**src/rtl/replay_buffer_multi.sv**
```systemverilog
// -----------------------------------------------------------------------------
// replay_buffer_multi
//
// Transmit-side replay buffer for the data link layer. Holds up to DEPTH_TLP
// packets (WORDS words of DATA_W bits each, plus a sequence number) in a
// circular store. Each new packet is serialised to the link once. ACKs purge
// acknowledged packets. NAKs and replay-timer expiries resend everything still
// stored. Replays are counted, and exceeding REPLAY_MAX raises a rollover pulse.
//
// Optional feature macro: REPLAY_BUF_PARITY_EN
//   defined   : every stored word keeps an even-parity bit that is checked on
//               every read; a mismatch sets the sticky parity_err.
//   undefined : no parity storage, parity_err tied low.
//
// Handshakes:
//   Packet input: a packet is taken on a rising edge where wr_en=1 and
//   ready=1.
//   Link output: dout is meaningful only in cycles with dout_valid=1. The
//   buffer registers the next word only in cycles where busy_n=1. A cycle with
//   busy_n=0 gives dout_valid=0 in the following cycle, and the word pointer is
//   held.
//
// Ports:
//   clk, rst       clock, synchronous active-high reset
//   wr_en/din/seq_in  packet load (word k = din[k*DATA_W +: DATA_W])
//   ack_nak/ack_seq   01=ACK, 10=NAK, other=none; with acknowledged sequence
//   tim_out        replay timer expiry pulse
//   busy_n         downstream accepts a word this cycle
//   dout/dout_valid   outgoing word stream
//   ready          a packet can be accepted this cycle
//   replay_active  a replay is in progress
//   rollover       one-cycle pulse when the replay count rolls over
//   count          packets currently stored
//   parity_err     sticky storage parity error
// -----------------------------------------------------------------------------
module replay_buffer_multi #(
  parameter int DATA_W     = 16,
  parameter int WORDS      = 10,
  parameter int DEPTH_TLP  = 8,
  parameter int SEQ_W      = 12,
  parameter int REPLAY_MAX = 3
) (
  input  logic                              clk,
  input  logic                              rst,
  input  logic                              wr_en,
  input  logic [DATA_W*WORDS-1:0]           din,
  input  logic [SEQ_W-1:0]                  seq_in,
  input  logic [1:0]                        ack_nak,
  input  logic [SEQ_W-1:0]                  ack_seq,
  input  logic                              tim_out,
  input  logic                              busy_n,
  output logic [DATA_W-1:0]                 dout,
  output logic                              dout_valid,
  output logic                              ready,
  output logic                              replay_active,
  output logic                              rollover,
  output logic [$clog2(DEPTH_TLP+1)-1:0]    count,
  output logic                              parity_err
);

  localparam int PTR_W = $clog2(DEPTH_TLP);
  localparam int CNT_W = $clog2(DEPTH_TLP + 1);
  localparam int WI_W  = (WORDS > 1) ? $clog2(WORDS) : 1;
  localparam int RN_W  = (REPLAY_MAX > 0) ? $clog2(REPLAY_MAX + 1) : 1;

  typedef enum logic [1:0] {S_IDLE, S_SEND, S_PURGE, S_REPLAY} state_t;
  typedef enum logic [1:0] {EV_ACK, EV_NAK, EV_TIM} ev_t;

  state_t state, next_state;

  // storage
  logic [DATA_W-1:0] mem     [DEPTH_TLP][WORDS];
  logic [SEQ_W-1:0]  seq_mem [DEPTH_TLP];

  logic [PTR_W-1:0] head, tail, rd_slot;
  logic [WI_W-1:0]  word_idx;
  logic [CNT_W-1:0] rep_left;
  logic [RN_W-1:0]  replay_num;

  // event captured while busy, and the event currently being processed
  logic             pend_valid;
  ev_t              pend_kind;
  logic [SEQ_W-1:0] pend_seq;
  ev_t              ev_kind_r;
  logic [SEQ_W-1:0] ev_seq_r;

  // combinational control
  logic             cur_ev;
  ev_t              cur_kind;
  ev_t              ev_kind_in;
  logic [SEQ_W-1:0] ev_seq_in;
  logic [SEQ_W-1:0] head_diff;
  logic             can_pop;
  logic             tx_fire;
  logic             last_word;
  logic [DATA_W-1:0] rd_word;
  logic accept, take_ev, pop, run_check, start_rep, do_roll;

  always_comb begin
    cur_ev   = (ack_nak == 2'b01) || (ack_nak == 2'b10) || tim_out;
    cur_kind = EV_TIM;
    if (ack_nak == 2'b01)      cur_kind = EV_ACK;
    else if (ack_nak == 2'b10) cur_kind = EV_NAK;
  end

  // A fresh event is newer than anything pending, so it takes precedence.
  assign ev_kind_in = cur_ev ? cur_kind : pend_kind;
  assign ev_seq_in  = cur_ev ? ack_seq  : pend_seq;

  // Head is acknowledged when ack_seq is at or "after" it in modular order.
  assign head_diff = ev_seq_r - seq_mem[head];
  assign can_pop   = (count != '0) && !head_diff[SEQ_W-1];

  assign tx_fire   = ((state == S_SEND) || (state == S_REPLAY)) && busy_n;
  assign last_word = (word_idx == WI_W'(WORDS - 1));
  assign rd_word   = mem[rd_slot][word_idx];

  assign ready = (state == S_IDLE) && (count < CNT_W'(DEPTH_TLP)) &&
                 !pend_valid && !cur_ev;
  assign replay_active = (state == S_REPLAY);

  // next-state / control
  always_comb begin
    next_state = state;
    accept     = 1'b0;
    take_ev    = 1'b0;
    pop        = 1'b0;
    run_check  = 1'b0;
    start_rep  = 1'b0;
    do_roll    = 1'b0;
    case (state)
      S_IDLE: begin
        if (cur_ev || pend_valid) begin
          take_ev = 1'b1;
          if (ev_kind_in == EV_TIM) run_check = 1'b1;
          else                      next_state = S_PURGE;
        end else if (wr_en && ready) begin
          accept     = 1'b1;
          next_state = S_SEND;
        end
      end
      S_SEND: begin
        if (tx_fire && last_word) next_state = S_IDLE;
      end
      S_PURGE: begin
        // one pop per cycle; the first cycle that cannot pop is the decision
        if (can_pop)                  pop = 1'b1;
        else if (ev_kind_r == EV_ACK) next_state = S_IDLE;
        else                          run_check = 1'b1;
      end
      S_REPLAY: begin
        if (tx_fire && last_word && (rep_left == CNT_W'(1))) next_state = S_IDLE;
      end
      default: next_state = S_IDLE;
    endcase
    if (run_check) begin
      if (count == '0) begin
        next_state = S_IDLE;
      end else if (replay_num == RN_W'(REPLAY_MAX)) begin
        do_roll    = 1'b1;
        next_state = S_IDLE;
      end else begin
        start_rep  = 1'b1;
        next_state = S_REPLAY;
      end
    end
  end

  // state and datapath registers
  always_ff @(posedge clk) begin
    if (rst) begin
      state      <= S_IDLE;
      head       <= '0;
      tail       <= '0;
      count      <= '0;
      rd_slot    <= '0;
      word_idx   <= '0;
      rep_left   <= '0;
      replay_num <= '0;
      pend_valid <= 1'b0;
      pend_kind  <= EV_ACK;
      pend_seq   <= '0;
      ev_kind_r  <= EV_ACK;
      ev_seq_r   <= '0;
      dout       <= '0;
      dout_valid <= 1'b0;
      rollover   <= 1'b0;
    end else begin
      state      <= next_state;
      rollover   <= do_roll;
      dout_valid <= 1'b0;
      if (accept) begin
        tail     <= tail + 1'b1;
        count    <= count + 1'b1;
        rd_slot  <= tail;
        word_idx <= '0;
      end
      if (take_ev) begin
        ev_kind_r  <= ev_kind_in;
        ev_seq_r   <= ev_seq_in;
        pend_valid <= 1'b0;
      end
      if ((state != S_IDLE) && cur_ev) begin
        pend_valid <= 1'b1;
        pend_kind  <= cur_kind;
        pend_seq   <= ack_seq;
      end
      if (pop) begin
        head       <= head + 1'b1;
        count      <= count - 1'b1;
        replay_num <= '0;
      end
      if (do_roll) replay_num <= '0;
      if (start_rep) begin
        replay_num <= replay_num + 1'b1;
        rd_slot    <= head;
        word_idx   <= '0;
        rep_left   <= count;
      end
      if (tx_fire) begin
        dout       <= rd_word;
        dout_valid <= 1'b1;
        if (last_word) begin
          word_idx <= '0;
          rd_slot  <= rd_slot + 1'b1;
          rep_left <= rep_left - 1'b1;
        end else begin
          word_idx <= word_idx + 1'b1;
        end
      end
    end
  end

  // packet storage, no reset needed: only slots between head and tail are read
  always_ff @(posedge clk) begin
    if (accept) begin
      for (int k = 0; k < WORDS; k++) mem[tail][k] <= din[k*DATA_W +: DATA_W];
      seq_mem[tail] <= seq_in;
    end
  end

`ifdef REPLAY_BUF_PARITY_EN
  logic par_mem [DEPTH_TLP][WORDS];

  always_ff @(posedge clk) begin
    if (accept) begin
      for (int k = 0; k < WORDS; k++) par_mem[tail][k] <= ^din[k*DATA_W +: DATA_W];
    end
  end

  // sticky; the word is still sent when its parity is wrong
  always_ff @(posedge clk) begin
    if (rst) begin
      parity_err <= 1'b0;
    end else if (tx_fire && ((^rd_word) != par_mem[rd_slot][word_idx])) begin
      parity_err <= 1'b1;
    end
  end
`else
  assign parity_err = 1'b0;
`endif

endmodule

```
**config.mk**
```make
export PLATFORM = ihp-sg13g2
export DESIGN_NAME = replay_buffer_multi
export DESIGN_NICKNAME = d
export VERILOG_FILES = /design/src/rtl/replay_buffer_multi.sv
export SDC_FILE = /design/constraint.sdc
export NUM_CORES = 2
export LEC_CHECK = 0
export BUFFER_PORTS_ARGS = -buffer_cell sg13g2_buf_2
export CAP_MARGIN = 0
export CORE_MARGIN = 20
export CORE_UTILIZATION = 58
export DETAILED_ROUTE_END_ITERATION = 12
export GPL_TIMING_DRIVEN = 0
export HOLD_SLACK_MARGIN = 0.06
export MAX_ROUTING_LAYER = Metal4
export PLACE_DENSITY = 0.9
export SKIP_LAST_GASP = 1
export SLEW_MARGIN = 20
export SYNTH_ARGS = -nofsm -noshare
export SYNTH_HDL_FRONTEND = slang
export SYNTH_SLANG_ARGS = --single-unit
```
**constraint.sdc**
```tcl
create_clock -name clk -period 6 [get_ports clk]
set_input_delay 0.3 -clock clk [delete_from_list [all_inputs] [get_ports clk]]
set_output_delay 0.3 -clock clk [all_outputs]
set_load 0.05 [all_outputs]
```
# == Word-level counts from Yosys, hierarchy flattened ==
# Memories as Yosys holds them, arrays and structs flattened. A register that Yosys moved wholly into a read port is not among the register bits.
# Cells that the tools add are included.
# classes
add_sub_neg,9
order_cmp,2
n_eq_ne,15
muxes,60
bitwise,1
reduce_logical,26
# op_table
operator,n
binary-select mux 16 bit (select 4 bit),1
2-to-1 mux 4 bit,9
2-to-1 mux 16 bit,2
2-to-1 mux 2 bit,16
2-to-1 mux 1 bit,22
2-to-1 mux 3 bit,7
2-to-1 mux 12 bit,1
subtractor 12 bit,1
"equality test 2 bit, second input constant",5
"adder 3 x 1 -> 3 bit, second input constant",3
logical AND 1 bit,9
"adder 4 x 1 -> 4 bit, second input constant",2
one-hot mux 2 bit (4 select lines),1
"subtractor 4 x 1 -> 4 bit, second input constant",2
"!= test 3 bit, second input constant",2
AND reduction 6 bit,1
nonzero test 2 bit,3
nonzero test 3 bit,2
">= comparator 5 bit, second input constant",1
NOT 4 -> 5 bit,1
"equality test 2 x 1 -> 1 bit, second input constant",2
"equality test 4 x 1 -> 1 bit, second input constant",1
"equality test 4 bit, second input constant",1
zero test 2 bit,2
11 further kinds,16
# totals
reg_bits,72
mem_bits_rw,1376
out_inout_bits,25
word_cells,131
memories,2
# memory_table
name,depth,word_bits,read_ports,rd_ports_with_merged_regs,wr,line_no,rtl
mem,8,160,1,1,1,72,logic [DATA_W-1:0] mem [DEPTH_TLP][WORDS];
seq_mem,8,12,1,1,1,73,logic [SEQ_W-1:0] seq_mem [DEPTH_TLP];

# == Longest topological paths before layout ==
# logic_depth
ltp_word,14
mapped_depth,15
depth_no_buf,10

# == Least setup slack after synthesis ==
# No wires, ideal clock.
# synth_path
path_type,in2reg
start,input port ack_nak[1]
end,memory mem[3][100] (netlist bit)
arrival_ns,2.022
required_ns,5.878
slack_ns,3.856
path_stages,13
path_cell_list,buf_2 > xnor2_1 > nand2b_1 > buf_4 > nor4_2 > and2_1 > buf_2 > nand3_1 > nor2_2 > buf_8 > buf_8 > buf_8 > mux2_1
# synth_between
elab_chain_len,11
elab_cells_between_ends,13
classes_between,eq/ne (2); mux (5); reduce/logical (6)
# synth_lines
element,line_no,rtl
from (decl),48,"input logic [1:0] ack_nak,"
equality test 2 x 1 -> 1 bit or equality test 2 bit (tied branches),100,cur_ev = (ack_nak == 2'b01) || (ack_nak == 2'b10) || tim_out;
logical OR 1 bit * (2 in series),100,
zero test 1 bit *,119,!pend_valid && !cur_ev;
logical AND 1 bit *,119,
via ready,54,"output logic ready,"
logical AND 1 bit *,137,end else if (wr_en && ready) begin
2-to-1 mux 1 bit *,137,
2-to-1 mux 1 bit *,133,if (cur_ev || pend_valid) begin
2-to-1 mux 1 bit *,131,case (state)
2-to-1 mux 1 bit *,236,if (accept) begin
2-to-1 mux 1 bit (implied by the code) *,237,for (int k = 0; k < WORDS; k++) mem[tail][k] <= din[k*DATA_W +: DATA_W];
to (decl),72,
# The timed path passes the listed nets; every way through them passes the cells marked *.

==> flow_metrics.tcl <==
set metrics [dict create \
    critical-path-top-cell-by-count "sg13g2_buf_2" \
    avgViaCountPerCell 6.82 \
    rel_slew_slack 0.679 \
    power.combinational.fraction 0.149 \
    final_min_period_over_clock_period 0.650 \
    synth.ff_latch_count 1451 \
    core-area_mm2 0.208 \
    synthDominantCellAreaShare 0.582 \
    area_growth_pct 19.7 \
    post-dp-hpwl_um 205000 \
    grt_max_degree 17 \
    min_path_type "in -> reg" \
    tritoncts "done" \
    final_nets 6451 \
    hold_path.startpoint "din[103]" \
    boundaryPins 216 \
    delay_of_the_slowest_cell_on_the_worst_path_ps 650 \
    power_report.internal_total_mw 22.7 \
    run_status "finished, violations left" \
    power_switching_mw 5.30 \
    synth.largest_area_cell "sg13g2_dfrbpq_1" \
    filler_cell_count 7591 \
    die-width_um 499 \
    route.antenna.remaining_nets 0 \
    global_route_wire_length_before_repair_um 395000 \
    arrival_ps 4190 \
    finalCriticalPeriod_ps 3900 \
    critPathLaunch "rd_slot[0]" \
    post_synth_main_area_contributors "sg13g2_dfrbpq_1, sg13g2_mux2_1, sg13g2_mux4_1" \
    wire_per_inst_um 44.5 \
    cp-start-kind "flop" \
    number_of_global_route_vias_before_repair 43845 \
    cts_htree_levels 5 \
    skew_ps 13.1 \
    critPathMaxFanout 8 \
    sequence_of_cells_on_the_critical_path "buf_2 > buf_2 > buf_2 > buf_1 > buf_4 > buf_1 > buf_2 > buf_1 > mux4_1 > mux4_1 > a221oi_1 > nor3_1" \
    share_of_synthesized_area_spent_on_multiplexers 0.343 \
    tapCellCount 0 \
    syn_area_mm2 0.122 \
    groute.usage.overall 0.193 \
    power.clock.fraction 0.317 \
    cts-root-to-sink-buffers 4 \
    synth_comb_area_leader "multiplexers" \
    failed_checks "max-fanout violations" \
    synthXorXnorAreaFrac 0.000950 \
    layout-drive-gt1-share 0.0804 \
    cts.clk_slew.worst_paths_ps 30 \
    fanout_violations 1 \
    synth.avg_cell_area_um2 28.7 \
    grt_setup_unrepaired "false" \
    seqPwrFrac 0.534 \
    drt_pass1_iterations 5 \
    basic_gate_share_of_the_synthesized_area_counting_and_or_nand_and_nor_cells 0.0180 \
    power.leakage_nw 5100 \
    fp.dieH_um 499 \
    root_buffer "sg13g2_buf_16" \
    dpl-instance-area_mm2 0.135 \
    drt_drc_violations_left 0 \
    cts_setup_buffers 0 \
    place_congestion 0.626 \
    critical_path.top_delay_family "buffers and inverters" \
    timing.max_cap.violations 0 \
    number_of_standard_cells_after_synthesis 4264 \
    post_synth_num_cell_types 36 \
    cp-end-kind "flop" \
    drt_first_iter_violations 3141 \
    numCtsBuffers 231 \
    crit-reg2reg-launch "rd_slot[0]" \
    die_area_mm2 0.249 \
    number_of_antenna_violations_at_the_first_check_in_global_routing 11 \
    ys_dominant_reg_cell "sg13g2_dfrbpq_1" \
    synth_sequential_area_ratio 0.582 \
    worstSkewPairLatency_ps 430 \
    sum_of_internal_switching_and_leakage_power_mw 28.0 \
    synth-compound-area-share 0.0122 \
    worstPathRequired_ps 6290 \
    floorplan.rows 120 \
    vdd_ir_drop_max_mv 5.64 \
    timing_worst_setup_path_type "reg -> reg" \
    power_per_cell_area_mw_per_mm2 191 \
    cp_slowest_cell "sg13g2_buf_1" \
    tns_ps 0 \
    timing.final.setup_violations 0 \
    grt_remaining_overflow 0 \
    whs_ps 162 \
    report.final.slew_viol_count 0 \
    fmax_ghz 0.256 \
    routed_wl_um 280000 \
    clock_sink_count 1451 \
    timing_worst_slew_pin_value_ps 806 \
    synth-warning-count 1 \
    netSwitchingFraction 0.189 \
    postLayoutCellArea_mm2 0.146 \
    final-hold-violation-count 0 \
    start_util 0.588 \
    path_buf_inv 8 \
    via_count 42805 \
    place.port_buffers 38 \
]
==> what timing repair did <==
item                                   CTS  global route
resized for setup                        0             0
endpoints found under the hold margin   14             0
hold buffers                            15             0
==> sequential cells by signal, summed over array words and instances, names as in the netlist, 3 cells and up, named ones only <==
signal    cells
rd_slot       3
rep_left      4
count         4
pend_seq     12
dout         16
word_idx      4
seq_mem      96
mem        1280
head          3
ev_seq_r     12
tail          3
==> worst reg2reg max path, stage by stage (launching register included) <==
cell             delay (ps)
sg13g2_dfrbpq_1         240
sg13g2_buf_2            170
sg13g2_buf_2            140
sg13g2_buf_2            190
sg13g2_buf_1            660
sg13g2_buf_4            320
sg13g2_buf_1            360
sg13g2_buf_2            270
sg13g2_buf_1            460
sg13g2_mux4_1           370
sg13g2_mux4_1           320
sg13g2_a221oi_1         200
sg13g2_nor3_1            70
==> layout make-up <==
class                   instances  area, µm²  share of cell area
multi-input cells            2284      45700               0.313
tie cells                    1452      10500              0.0721
inverters                      26        142            0.000968
plain buffers                 501       5250              0.0359
repair buffers                313       2480              0.0169
flip-flops and latches       1451      71100               0.486
diodes                          9       49.0            0.000335
clock buffers                 242      11000              0.0751
==> final timing paths <==
check	slack, ps	depth (start not counted)	to
max	2100	12	dout[8]
min	160	2	mem[0][55]
max reg2reg	2100	12	dout[8]
min reg2reg	300	2	ev_kind_r[0]
==> power by group through the flow <==
stage          Clock [mW]  Sequential, mW  Combinational, mW
3_5_place_dp            0            15.0               4.04
6_report             8.87            14.9               4.18
5_1_grt              9.13            15.0               4.37
4_1_cts              8.79            14.9               4.11
3_3_place_gp            0            15.0               3.87
2_1_floorplan           0            14.9               2.93
==> synthesized netlist by cell type (all sizes together), types with 4 or more instances <==
library cell	number
a21oi	56
a221oi	28
a22oi	20
and2	12
and3	4
buf	501
dfrbpq	1451
inv	26
mux2	1475
mux4	397
nand2	74
nand2b	10
nand3	22
nand4	5
nor2	80
nor2b	6
nor3	37
nor4	5
o21ai	34
or3	4
xnor2	5
==> cell families (layout without fill, tap and decap cells) <==
kind of cell | Yosys count | in the layout
muxes | 1872 | 1872
and+or+nand+nor | 263 | 263
xor gates and xnor gates | 8 | 8
DFF | 1451 | 1451
AOI/OAI and AO/OA | 141 | 141
buffers and inverters | 527 | 1082
other | 2 | 1461
==> metal layers <==
| layer | GRT usage | wire (µm) | vias to the layer above | share of wire |
|---|---|---|---|---|
| Metal1 | - | - | 19892 | - |
| Metal5 | - | 0 | - | 0 |
| Metal4 | 0.00957 | 15100 | 0 | 0.054 |
| Metal2 | 0.350 | 145000 | 21236 | 0.52 |
| Metal3 | 0.215 | 119000 | 1677 | 0.43 |
==> per-stage QoR <==
step / cells / utilization / worst slack [ps]
2_1_floorplan: 5714 / - / 3860
3_3_place_gp: 5752 / 0.640 / 3360
3_5_place_dp: 6012 / 0.649 / 2220
4_1_cts: 6269 / 0.703 / 2120
5_1_grt: 6275 / 0.703 / 1990
6_report: 6278 / 0.703 / 2100
==> cell usage in the layout (no fill, tap or decap), types with 6 or more instances in the layout <==
master and instances:
sg13g2_tiehi 1451, sg13g2_nor3_1 36, sg13g2_nor2b_1 6, sg13g2_a221oi_1 28, sg13g2_nor2_1 76, sg13g2_antennanp 9, sg13g2_dlygate4sd3_1 15, sg13g2_buf_1 549
sg13g2_buf_2 127, sg13g2_mux2_1 1474, sg13g2_buf_16 244, sg13g2_nand3_1 22, sg13g2_and2_1 12, sg13g2_inv_1 26, sg13g2_dfrbpq_1 1451, sg13g2_nand2b_1 10
sg13g2_buf_8 55, sg13g2_nand2_1 74, sg13g2_buf_4 66, sg13g2_a21oi_1 53, sg13g2_mux4_1 397, sg13g2_o21ai_1 34, sg13g2_a22oi_1 20
No activity file was read; power rests on OpenSTA's default activity.
